$ cat src/rtl/control_pipe.sv
// Control-path pipeline for the 5-stage core: carries the decoded control bundle through
// ID/EX, EX/MEM and MEM/WB, and generates load-use stalls, redirect flushes and forwarding selects.
module control_pipe #(
    parameter int unsigned REG_W  = 5,
    parameter int unsigned CTRL_W = 10
) (
    input  logic              clk,
    input  logic              rstn,
    input  logic              id_valid,
    input  logic [CTRL_W-1:0] id_ctrl,
    input  logic [REG_W-1:0]  id_rs1,
    input  logic [REG_W-1:0]  id_rs2,
    input  logic [REG_W-1:0]  id_rd,
    input  logic              ex_redirect,
    output logic              stall,
    output logic              flush_if_id,
    output logic              ex_valid,
    output logic              mem_valid,
    output logic              wb_valid,
    output logic [CTRL_W-1:0] ex_ctrl,
    output logic [CTRL_W-1:0] mem_ctrl,
    output logic [CTRL_W-1:0] wb_ctrl,
    output logic [REG_W-1:0]  ex_rs1,
    output logic [REG_W-1:0]  ex_rs2,
    output logic [REG_W-1:0]  ex_rd,
    output logic [REG_W-1:0]  mem_rd,
    output logic [REG_W-1:0]  wb_rd,
    output logic [1:0]        fwd_a,
    output logic [1:0]        fwd_b
);

    // Bundle layout, MSB first: {jump[1:0], branch, mem_read, mem_to_reg, alu_op[1:0],
    // mem_write, alu_src, reg_write}
    localparam int unsigned JumpHi   = 9;
    localparam int unsigned JumpLo   = 8;
    localparam int unsigned Branch   = 7;
    localparam int unsigned MemRead  = 6;
    localparam int unsigned MemWrite = 2;
    localparam int unsigned AluSrc   = 1;
    localparam int unsigned RegWrite = 0;

    localparam logic [1:0] FwdReg = 2'b00;
    localparam logic [1:0] FwdMem = 2'b10;
    localparam logic [1:0] FwdWb  = 2'b01;

    logic              ex_valid_q,  ex_valid_d;
    logic [CTRL_W-1:0] ex_ctrl_q,   ex_ctrl_d;
    logic [REG_W-1:0]  ex_rs1_q,    ex_rs1_d;
    logic [REG_W-1:0]  ex_rs2_q,    ex_rs2_d;
    logic [REG_W-1:0]  ex_rd_q,     ex_rd_d;
    logic              mem_valid_q;
    logic [CTRL_W-1:0] mem_ctrl_q;
    logic [REG_W-1:0]  mem_rd_q;
    logic              wb_valid_q;
    logic [CTRL_W-1:0] wb_ctrl_q;
    logic [REG_W-1:0]  wb_rd_q;

    logic [1:0] id_jump;
    logic       rs1_used;
    logic       rs2_used;
    logic       hazard;
    logic       mem_writes_reg;
    logic       wb_writes_reg;

    // Which sources the ID instruction really reads; JAL reads neither, I-type skips rs2.
    always_comb begin
        id_jump  = id_ctrl[JumpHi:JumpLo];
        rs1_used = id_valid & (id_jump != 2'b01);
        rs2_used = id_valid & (id_ctrl[MemWrite] |
                   (~id_ctrl[AluSrc] & (id_jump == 2'b00) &
                    (id_ctrl[RegWrite] | id_ctrl[Branch])));
    end

    always_comb begin
        hazard = ex_valid_q & ex_ctrl_q[MemRead] & (ex_rd_q != '0) &
                 ((rs1_used & (ex_rd_q == id_rs1)) | (rs2_used & (ex_rd_q == id_rs2)));
        stall       = hazard & ~ex_redirect;
        flush_if_id = ex_redirect;
    end

    // Redirect and load-use both insert a bubble; an invalid ID slot is zeroed the same way.
    always_comb begin
        ex_valid_d = 1'b0;
        ex_ctrl_d  = '0;
        ex_rs1_d   = '0;
        ex_rs2_d   = '0;
        ex_rd_d    = '0;
        if (!ex_redirect && !hazard && id_valid) begin
            ex_valid_d = 1'b1;
            ex_ctrl_d  = id_ctrl;
            ex_rs1_d   = id_rs1;
            ex_rs2_d   = id_rs2;
            ex_rd_d    = id_rd;
        end
    end

    always_ff @(posedge clk) begin
        if (!rstn) begin
            ex_valid_q  <= 1'b0;
            ex_ctrl_q   <= '0;
            ex_rs1_q    <= '0;
            ex_rs2_q    <= '0;
            ex_rd_q     <= '0;
            mem_valid_q <= 1'b0;
            mem_ctrl_q  <= '0;
            mem_rd_q    <= '0;
            wb_valid_q  <= 1'b0;
            wb_ctrl_q   <= '0;
            wb_rd_q     <= '0;
        end else begin
            ex_valid_q  <= ex_valid_d;
            ex_ctrl_q   <= ex_ctrl_d;
            ex_rs1_q    <= ex_rs1_d;
            ex_rs2_q    <= ex_rs2_d;
            ex_rd_q     <= ex_rd_d;
            mem_valid_q <= ex_valid_q;
            mem_ctrl_q  <= ex_ctrl_q;
            mem_rd_q    <= ex_rd_q;
            wb_valid_q  <= mem_valid_q;
            wb_ctrl_q   <= mem_ctrl_q;
            wb_rd_q     <= mem_rd_q;
        end
    end

    // x0 is hardwired, so a write to it must never be forwarded.
    always_comb begin
        mem_writes_reg = mem_valid_q & mem_ctrl_q[RegWrite] & (mem_rd_q != '0);
        wb_writes_reg  = wb_valid_q & wb_ctrl_q[RegWrite] & (wb_rd_q != '0);

        fwd_a = FwdReg;
        if (mem_writes_reg && (mem_rd_q == ex_rs1_q)) begin
            fwd_a = FwdMem;
        end else if (wb_writes_reg && (wb_rd_q == ex_rs1_q)) begin
            fwd_a = FwdWb;
        end

        fwd_b = FwdReg;
        if (mem_writes_reg && (mem_rd_q == ex_rs2_q)) begin
            fwd_b = FwdMem;
        end else if (wb_writes_reg && (wb_rd_q == ex_rs2_q)) begin
            fwd_b = FwdWb;
        end
    end

    always_comb begin
        ex_valid  = ex_valid_q;
        ex_ctrl   = ex_ctrl_q;
        ex_rs1    = ex_rs1_q;
        ex_rs2    = ex_rs2_q;
        ex_rd     = ex_rd_q;
        mem_valid = mem_valid_q;
        mem_ctrl  = mem_ctrl_q;
        mem_rd    = mem_rd_q;
        wb_valid  = wb_valid_q;
        wb_ctrl   = wb_ctrl_q;
        wb_rd     = wb_rd_q;
    end

endmodule
$ cat config.mk
export PLATFORM = asap7
export DESIGN_NAME = control_pipe
export DESIGN_NICKNAME = d
export VERILOG_FILES = /design/src/rtl/control_pipe.sv
export SDC_FILE = /design/constraint.sdc
export NUM_CORES = 1
export LEC_CHECK = 0
export ABC_AREA = 1
export BUFFER_PORTS_ARGS = -buffer_cell BUFx3_ASAP7_75t_R
export CORE_ASPECT_RATIO = 0.9
export CORE_MARGIN = 1
export CORE_UTILIZATION = 40
export CORNER = BC
export CTS_CLUSTER_DIAMETER = 20
export CTS_CLUSTER_SIZE = 16
export DETAILED_ROUTE_END_ITERATION = 12
export PLACE_DENSITY = 0.65
export SKIP_CTS_REPAIR_TIMING = 1
export SLEW_MARGIN = 20
export SYNTH_ARGS = -nofsm -noshare
export SYNTH_HDL_FRONTEND = slang
export SYNTH_SLANG_ARGS = --single-unit
$ cat constraint.sdc
# times in ps, capacitances in fF
create_clock -name clk -period 360 [get_ports clk]
set_clock_uncertainty 20 [all_clocks]
set_input_delay 108 -clock clk [delete_from_list [all_inputs] [get_ports clk]]
set_output_delay 108 -clock clk [all_outputs]
set_load 3 [all_outputs]
# Word-level counts from Yosys, hierarchy flattened
# Cells that the tools add are included.
# word_totals
regBits	58
inputBits	29
elab_cells	55
# classes
n_eq_ne	7
muxes	5
bitwise_logic	19
reduce_logical	13
# op_table
operator	n
$eq 5x5->1	6
$reduce_bool 5->1	3
$and 1x1->1	14
$logic_and 1x1->1	6
$mux 2	2
$mux 1	3
$or 1x1->1	3
$logic_not 1->1	2
$logic_not 2->1	1
$ne 2x1->1 const B	1
$not 1->1	2
$reduce_and 2->1	1

# Logic depth before layout (Yosys ltp)
# Gate-level depths: netlist of the first run.
# depth
depth_word	12
depth_mapped	9
mapped_depth_nobuf	7

# Worst setup path before layout of the first run
# OpenSTA, ideal clock, no wires.
# synth_timing
path_kind	input to output
start	in id_ctrl[7]
end	out stall
arrival_ps	206.1
required_ps	232.0
path_slack_ps	25.9
cell_stages	8
n_path_buf	1
cell_sequence	INVx1 -> NAND2x1 -> AOI21x1 -> NOR2x1 -> NAND2x1 -> AOI21x1 -> BUFx6f -> AND2x2
# synth_between
elab_chain_cells	8
# synth_rtl
element	line_no	rtl
from (decl)	10	input logic [CTRL_W-1:0] id_ctrl,
$or 1x1->1	71	(id_ctrl[RegWrite] | id_ctrl[Branch])));
$and 1x1->1	70	(~id_ctrl[AluSrc] & (id_jump == 2'b00) &
$or 1x1->1	69	rs2_used = id_valid & (id_ctrl[MemWrite] |
$and 1x1->1	69	
$and 1x1->1	76	((rs1_used & (ex_rd_q == id_rs1)) | (rs2_used & (ex_rd_q == id_rs2)));
$or 1x1->1	76	
$and 1x1->1	75	hazard = ex_valid_q & ex_ctrl_q[MemRead] & (ex_rd_q != '0) &
$and 1x1->1	77	stall = hazard & ~ex_redirect;
to (decl)	15	output logic stall,
# Every way passes these cells.

# Final worst setup path of the first run
# layout_timing
start	in id_ctrl[8]
end	out stall
# layout_between
elab_chain_cells	9
elab_cells_between_ends	12
# layout_rtl
element	line_no
$logic_not 2->1	70
$and 1x1->1 (2 in series)	70
$or 1x1->1	69
$and 1x1->1	69
$and 1x1->1	76
$or 1x1->1 (*)	76
$and 1x1->1 (*)	75
$and 1x1->1 (*)	77
# Every way passes the cells marked *; elsewhere a longest branch is shown, timed or not.

==> results.py, run 1 <==
metrics = {
    "grt": {
        "grt_pass1_vias": 2319,
        "grt_max_degree": 33,
        "grt_pass1_wl_um": 1110,
        "overflow": 0,
        "track_usage_pct": 6.10,
    },
    "setup_path": {
        "cp_data_arrival_time_ps": 214,
        "cp_max_fo": 2,
        "start_kind": "primary input",
        "crit_required_ps": 232,
        "end_kind": "output pin",
        "path_class": "in2out",
    },
    "final_layout": {
        "final_nets": 406,
        "n_antenna_cell": 0,
        "postLayoutCoreUtil_pct": 52.9,
        "area_growth_pct": 26.7,
        "instances_no_fill": 450,
        "layout-drive-gt1-share_pct": 44.0,
    },
    "detailed_routing": {
        "viasPerCell": 4.99,
        "vias": 2244,
        "dr_wl_m3_um": 300,
        "routedLengthm2_um": 268,
        "ant_nets": 0,
        "wl_per_cell_um": 1.51,
        "wl_um": 681,
        "dr.pass1.iters": 3,
        "drtIter0Drc": 36,
        "dr_wl_m4_um": 49,
        "drc": 0,
    },
    "die": {
        "die_h_um": 11.5,
        "initial_core_util_pct": 41.7,
        "ios": 93,
        "rows": 34,
        "core_um2": 96.2,
        "die_area_um2": 144,
        "die_w_um": 12.6,
    },
    "synthesis": {
        "synth_comb_area_leader": "simple AND/OR/NAND/NOR gates",
        "synth_xor_xnor_area_share_pct": 11.4,
        "yosysUniqueCellTypes": 27,
        "yosys.area_share.simple_pct": 31.9,
        "synth_area_um2": 40.1,
        "ys_seq_area_share_pct": 42.2,
        "synth-seq-cells": 58,
        "synth_fp_nets": 307,
        "synthCells": 278,
        "yosys.area_share.adder_pct": 0,
        "ys_warn_count": 1,
        "synth_compound_area_share_pct": 2.04,
        "synth.avg_cell_area_um2": 0.144,
    },
    "cts": {
        "cts_buffers": 9,
        "ctsHtreeMaxLevel": 3,
        "cts-root-buf": "BUFx2",
        "insertion_delay_ps": 44,
        "cts_tree": "built",
        "clock_path_buffers": 2,
        "clock-sinks": 58,
        "clkTransAtPathRegs_ps": 23,
    },
    "timing": {
        "maxSlewViolCount": 0,
        "fin_crit_ps": 342,
        "final_hold_viol_count": 0,
        "relSlewSlack_pct": 49.7,
        "rsz0062_at_grt": "false",
        "finalSetupViolCount": 0,
        "fin_hold_ws_ps": 15.1,
        "max_freq_mhz": 2930,
        "fin_tns_setup_ps": 0,
        "tightest_slew_ps": 161,
        "period_share_pct": 94.9,
    },
    "min_path": {
        "hp-class": "reg2reg",
    },
    "placement": {
        "place.gp.congestion": 0.518,
        "dp_hpwl_um": 570,
        "port_buffers": 92,
        "placed_cells": 434,
    },
    "power_and_ir_drop": {
        "combPwrFrac_pct": 14.4,
        "p_int_uw": 334,
        "leakage_uw": 0.0308,
        "p_switching_uw": 131,
        "power_frac_clock_pct": 31.4,
        "power_density_nw_per_um2": 9140,
        "p_seq_share_pct": 54.3,
        "irDropWorstVdd_mv": 2.49,
        "swShare_pct": 28.2,
    },
    "job": {
        "cap_violations": 0,
    },
    "status": {
        "outcome": "complete, no violations",
    },
}
## worst paths after layout
kind | cells past startpoint | slack (ps) | to | from
min | 1 | 15 | wb_ctrl[7]$_SDFF_PN0_ | mem_ctrl[7]$_SDFF_PN0_
max reg2reg | 6 | 106 | ex_rs2[2]$_SDFF_PN0_ | ex_rd[1]$_SDFF_PN0_
min reg2reg | 1 | 15 | wb_ctrl[7]$_SDFF_PN0_ | mem_ctrl[7]$_SDFF_PN0_
max | 8 | 18 | stall | id_ctrl[8]
## per-layer routing
layer / vias up / part of all wire [%] / GRT usage [%]
M3: 109 / 44 / 11.0
M2: 1105 / 39 / 12.5
M5: 0 / 9.0 / 4.16
M6: 0 / 0 / 0
M1: 967 / - / -
M4: 63 / 7.2 / 2.62
M7: - / 0 / 0
## layout make-up
| type | instances | area (um^2) |
|---|---|---|
| Clock buffer | 12 | 0.919 |
| Clock inverter | 4 | 0.321 |
| Fill cell | 537 | 45.3 |
| Inverter | 85 | 3.91 |
| Multi-Input combinational cell | 126 | 18.2 |
| Sequential cell | 58 | 16.9 |
| Tap cell | 68 | 1.98 |
| Timing Repair Buffer | 97 | 8.60 |
## stage by stage
step	setup slack, ps	instance area, um^2	power (uW)
CTS	17.3	50.8	468
detailed placement	17.0	49.6	329
global route	12.7	50.8	478
global placement	18.5	49.6	329
floorplan	25.9	40.1	306
finish	18.3	50.8	465
## cells in the mapped netlist, drive strengths merged
cell | count | area share (%)
OR2 | 2 | 0.44
AOI21 | 2 | 0.58
AND2 | 2 | 0.44
INV | 85 | 9.7
NAND3 | 2 | 1.1
OAI22 | 2 | 0.73
OR4 | 1 | 0.25
XOR2 | 5 | 2.2
AND4 | 6 | 1.5
AO21 | 2 | 0.44
OAI21 | 1 | 0.29
NAND2 | 9 | 2.0
NOR3 | 26 | 17
NOR2 | 41 | 9.1
AND3 | 2 | 0.44
DFFHQN | 58 | 42
BUF | 9 | 2.8
XNOR2 | 23 | 9.2
## placed cells by master (no fill, tap or decap), types with 2 or more instances in the layout
cell type and count:
BUFx3 95, NOR3x1 7, AND3x1 2, INVx2 4
NOR2x1 40, OR2x2 2, INVx3 6, NOR3x2 19
NAND2x1 9, AND4x1 6, INVx1 77, BUFx2 11
OAI22x1 2, AO21x1 2, BUFx6f 2, AND2x2 2
DFFHQNx1 58, XOR2x1 5, XNOR2x2 22, AOI21x1 2
## logic make-up (layout without fill, tap and decap cells)
logic type | Yosys count | after routing
AOI/OAI and AO/OA | 7 | 7
xor gates and xnor gates | 28 | 28
buffers and inverters | 94 | 198
DFF | 58 | 58
and+or+nand+nor | 91 | 91
## power groups by stage
stage / Sequential [uW] / Clock (uW) / Combinational, uW
after CTS: 252 / 148 / 67.4
final: 252 / 146 / 66.7
after floorplan: 261 / 0 / 44.5
after global routing: 253 / 155 / 69.3
after detailed placement: 262 / 0 / 67.3
after global placement: 262 / 0 / 67.0
## state kept, by name (all words and copies together), names as in the netlist
signal,count
mem_valid,1
wb_ctrl,10
ex_valid,1
wb_rd,5
mem_ctrl,10
ex_ctrl,10
ex_rd,5
ex_rs2,5
wb_valid,1
ex_rs1,5
mem_rd,5
## critical path: stages
cell,delay (ps)
BUFx3,11
INVx1,13
OAI22x1,14
NOR2x1,11
NAND3x1,12
AOI21x1,11
AND2x2,17
BUFx3,14
Power figures use the tool's default switching activity.
==> inputs of run 2 (changes only) <==
CORE_UTILIZATION = 50   (was 40)
CTS_CLUSTER_SIZE = not set   (was 16)
PLACE_DENSITY = 0.78   (was 0.65)
REMOVE_ABC_BUFFERS = 1   (was not set)
==> run 2 against run 1 <==
  * Design area shrank 0.34%
  * Setup slack gained 0.20 ps
  * First-iteration DRC count shrank 31%
  * Non-clock buffer count shrank 1
  * Critical path depth is the same
  * Power grew 4.3%
  * Hold slack lost 0.48 ps
  * Flip-flop and latch count is the same
  * Routed wire length shrank 8.7%
  * Critical path type unchanged
  * Critical endpoint unchanged
  * Largest power group unchanged
==> results.py, run 2 (synthesis results as in run 1) <==
metrics = {
    "status": {
        "outcome": "complete, no violations",
    },
    "setup_path": {
        "cp_max_fo": 2,
        "crit_path_top_delay_cell": "AND2x2",
        "path_delay_family": "simple AND/OR/NAND/NOR gates",
        "cp_data_arrival_time_ps": 214,
        "start_kind": "primary input",
        "worstPathCellList": "BUFx3 -> INVx1 -> OAI22x1 -> NOR2x1 -> NAND3x1 -> AOI21x1 -> AND2x2 -> BUFx3",
        "worstSetupStartpoint": "id_ctrl[8]",
        "crit_buf_inv": 3,
        "r2r_start": "ex_rd[3]$_SDFF_PN0_",
        "end_kind": "output pin",
        "timing.critical_path.mode_cell": "BUFx3",
        "crit_required_ps": 232,
        "path_class": "in2out",
        "rrSetupSlack_ps": 110,
        "cpPeakStageDelay_ps": 17,
    },
    "grt": {
        "grt_pass1_vias": 2296,
        "track_usage_pct": 6.83,
        "overflow": 0,
        "grt_max_degree": 33,
        "grt_pass1_wl_um": 1030,
    },
    "cts": {
        "ctsHtreeMaxLevel": 3,
        "insertion_delay_ps": 45,
        "clock_path_buffers": 2,
        "clkTransAtPathRegs_ps": 22,
        "clock-sinks": 58,
        "cts_buffers": 9,
        "cts_tree": "built",
        "cts-root-buf": "BUFx2",
    },
    "detailed_routing": {
        "wl_per_cell_um": 1.40,
        "dr.pass1.iters": 3,
        "vias": 2202,
        "viasPerCell": 4.97,
        "ant_nets": 0,
        "wl_um": 622,
        "drtIter0Drc": 25,
        "drc": 0,
    },
    "power_and_ir_drop": {
        "power_density_nw_per_um2": 9560,
        "irDropWorstVdd_mv": 2.15,
        "leakage_uw": 0.0307,
        "power_uw": 484,
    },
    "timing": {
        "tightest_slew_ps": 155,
        "fin_tns_setup_ps": 0,
        "fin_crit_ps": 342,
        "finalSetupViolCount": 0,
        "period_share_pct": 94.9,
        "final_hold_viol_count": 0,
        "rsz0062_at_grt": "false",
        "relSlewSlack_pct": 51.4,
        "maxSlewViolCount": 0,
        "max_freq_mhz": 2930,
    },
    "die": {
        "die_h_um": 10.5,
        "die_w_um": 11.4,
        "die_area_um2": 120,
        "initial_core_util_pct": 51.0,
        "core_um2": 78.6,
        "ios": 93,
        "rows": 31,
    },
    "job": {
        "cap_violations": 0,
    },
    "final_layout": {
        "nFillCells": 401,
        "n_antenna_cell": 0,
        "layout-drive-gt1-share_pct": 43.8,
        "layout_commonest_cell": "BUFx3",
        "multiInputGateArea_um2": 18.2,
        "final_nets": 405,
        "seq_area_um2": 16.9,
        "area_growth_pct": 26.3,
        "layout_common_cells": "96 x BUFx3, 77 x INVx1, 58 x DFFHQNx1",
    },
    "placement": {
        "place.gp.congestion": 0.513,
        "dp_hpwl_um": 524,
        "port_buffers": 92,
    },
    "min_path": {
        "hp-start": "ex_ctrl[8]$_SDFF_PN0_",
        "hp-class": "reg2reg",
    },
}
run 2: final cells by class:
| cell class | count | share of cell area [%] |
|---|---|---|
| multi-input combinational | 126 | 35.9 |
| sequential | 58 | 33.4 |
| timing repair buffer | 96 | 16.6 |
| inverter | 85 | 7.71 |
| tap | 62 | 3.57 |
| clock buffer | 13 | 2.36 |
| clock inverter | 3 | 0.489 |
run 2: worst reg2reg max path, stage by stage (launching register included):
cell	delay [ps]
DFFHQNx1	59
XNOR2x2	33
NOR2x1	10
NAND3x1	10
AOI21x1	11
BUFx3	71
NOR3x1	32
run 2: metal layers:
layer | global-route usage, % | part of all wire [%] | wire, um | vias to the layer above
M6 | 0 | 0 | 0 | 0
M4 | 3.22 | 9.5 | 59 | 54
M5 | 4.36 | 8.4 | 52 | 0
M1 | - | - | - | 966
M7 | 0 | 0 | 0 | -
M3 | 12.6 | 45 | 279 | 114
M2 | 13.7 | 37 | 230 | 1068
run 2: where the power goes:
part / leakage (uW) / internal (uW) / total, uW / switching (uW)
clock network: 0.00102 / 73.6 / 167 / 93.0
logic: 0.0202 / 32.9 / 65.6 / 32.6
registers: 0.00953 / 247 / 252 / 5.41
run 2: path summary, 6_finish.rpt:
path,to,cells past startpoint
worst max-delay path,stall,8
worst min-delay path,mem_ctrl[8]$_SDFF_PN0_,1
worst max register to register,ex_rs1[4]$_SDFF_PN0_,6
worst min register to register,mem_ctrl[8]$_SDFF_PN0_,1
run 2: stage by stage:
step	setup WS [ps]	cell area, um^2	util [%]	hold WS, ps	cells
after floorplan	-135	39.0	-	16.1	269
after CTS	17.5	50.7	64.4	15.1	443
after detailed placement	17.7	49.2	62.6	16.7	427
after global routing	13.8	50.7	64.4	15.9	443
after global placement	18.8	49.2	62.6	16.2	427
final	18.5	50.7	64.4	14.6	443
==> inputs of run 3 (changes only) <==
BUFFER_PORTS_ARGS = -buffer_cell BUFx4_ASAP7_75t_R   (was -buffer_cell BUFx3_ASAP7_75t_R)
MAX_ROUTING_LAYER = M5   (was not set)
==> run 3 against run 2 <==
  * Highest routed layer unchanged
  * Clock power down 13%
  * Global-route usage grew 2.4 points
  * Final cell count is 0.45% higher
  * Critical path depth stayed put
  * Largest cell class unchanged
  * Maximum frequency fell by 2.7%
  * Critical endpoint unchanged
==> results.py, run 3 (synthesis results as in run 1) <==
metrics = {
    "detailed_routing": {
        "viasPerCell": 5.08,
        "routedLengthm2_um": 255,
        "drtIter0Drc": 29,
        "ant_nets": 0,
        "wl_um": 638,
        "drc": 0,
        "dr_wl_m4_um": 39,
        "vias": 2259,
        "dr_wl_m3_um": 294,
        "routed.top_layer": "M5",
        "dr.pass1.iters": 2,
        "wl_per_cell_um": 1.43,
    },
    "timing": {
        "rsz0062_at_grt": "false",
        "final_hold_viol_count": 0,
        "period_share_pct": 97.5,
        "tightest_slew_ps": 156,
        "relSlewSlack_pct": 51.1,
        "fin_ws_ps": 8.92,
        "finalSetupViolCount": 0,
        "fin_crit_ps": 351,
        "maxSlewViolCount": 0,
        "fin_tns_setup_ps": 0,
        "fin_hold_ws_ps": 14.2,
        "max_freq_mhz": 2850,
    },
    "final_layout": {
        "area_growth_pct": 29.7,
        "layout_commonest_cell": "BUFx4",
        "layout_common_cells": "92 x BUFx4, 77 x INVx1, 58 x DFFHQNx1",
        "nFillCells": 436,
        "instances_no_fill": 445,
        "final_nets": 407,
        "layout-drive-gt1-share_pct": 44.1,
        "multiInputGateArea_um2": 18.2,
        "seq_area_um2": 16.9,
        "n_antenna_cell": 0,
    },
    "die": {
        "die_area_um2": 120,
        "core_um2": 78.6,
        "ios": 93,
        "die_h_um": 10.5,
        "rows": 31,
        "initial_core_util_pct": 51.0,
        "die_w_um": 11.4,
    },
    "cts": {
        "clkTransAtPathRegs_ps": 23,
        "clock_path_buffers": 2,
        "cts_tree": "built",
        "cts-root-buf": "BUFx2",
        "insertion_delay_ps": 44,
        "cts_buffers": 9,
        "ctsHtreeMaxLevel": 3,
        "clock-sinks": 58,
    },
    "setup_path": {
        "cp_data_arrival_time_ps": 223,
        "path_delay_family": "simple AND/OR/NAND/NOR gates",
        "crit_path_top_delay_cell": "BUFx4",
        "crit_buf_inv": 2,
        "end_kind": "output pin",
        "path_class": "in2out",
        "crit_required_ps": 232,
        "start_kind": "primary input",
        "cpPeakStageDelay_ps": 19,
        "worstPathCellList": "BUFx4 -> XOR2x1 -> NAND2x1 -> NOR2x1 -> NAND2x1 -> AOI21x1 -> AND2x2 -> BUFx4",
        "cp_max_fo": 2,
    },
    "power_and_ir_drop": {
        "leakage_uw": 0.0313,
        "power_density_nw_per_um2": 8990,
        "irDropWorstVdd_mv": 2.01,
        "power_uw": 468,
    },
    "grt": {
        "overflow": 0,
        "grt_max_degree": 33,
        "track_usage_pct": 9.21,
        "grt_pass1_wl_um": 1060,
        "grt_pass1_vias": 2380,
    },
    "job": {
        "cap_violations": 0,
    },
    "min_path": {
        "hp-class": "reg2reg",
    },
    "placement": {
        "dp_slack_ps": 8.28,
        "port_buffers": 92,
        "placed_cells": 429,
        "dp_hpwl_um": 538,
        "place.gp.congestion": 0.564,
    },
    "status": {
        "outcome": "complete, no violations",
    },
}
==> run 3: cell types whose count changed in the layout (fill, tap and decap cells not counted), sizes merged <==
cell,change
INV,+1
BUF,+1
==> run 3: routing by layer <==
metal,GRT usage (%),up-vias
M7,-,-
M6,-,0
M5,4.39,0
M4,2.46,55
M3,13.3,118
M2,14.8,1117
M1,-,969
==> run 3: worst paths after layout <==
kind | start | end | slack, ps | depth (start not counted)
setup / recovery | id_rs2[0] | stall | 9 | 8
hold / removal | ex_ctrl[3]$_SDFF_PN0_ | mem_ctrl[3]$_SDFF_PN0_ | 14 | 1
setup reg to reg | ex_rd[0]$_SDFF_PN0_ | ex_rs2[1]$_SDFF_PN0_ | 110 | 7
hold reg to reg | ex_ctrl[3]$_SDFF_PN0_ | mem_ctrl[3]$_SDFF_PN0_ | 14 | 1
==> run 3: area by class of cell <==
class	count	area share, %
clock buffer	12	1.77
clock inverter	4	0.617
inverter	85	7.51
multi-input combinational	126	34.9
sequential	58	32.5
tap	62	3.48
timing repair buffer	98	19.2
==> run 3: power by group <==
group	leakage (uW)	internal, uW	switching (uW)
Combinational	0.0210	36.7	32.6
Sequential	0.00953	247	5.46
Clock	0.000794	53.3	92.7
==> run 3: per-stage QoR <==
stage | util [%] | instance area (um^2)
after detailed placement | 64.6 | 50.8
after CTS | 66.1 | 52.0
after floorplan | - | 39.0
final | 66.1 | 52.0
after global routing | 66.1 | 52.0
after global placement | 64.6 | 50.8
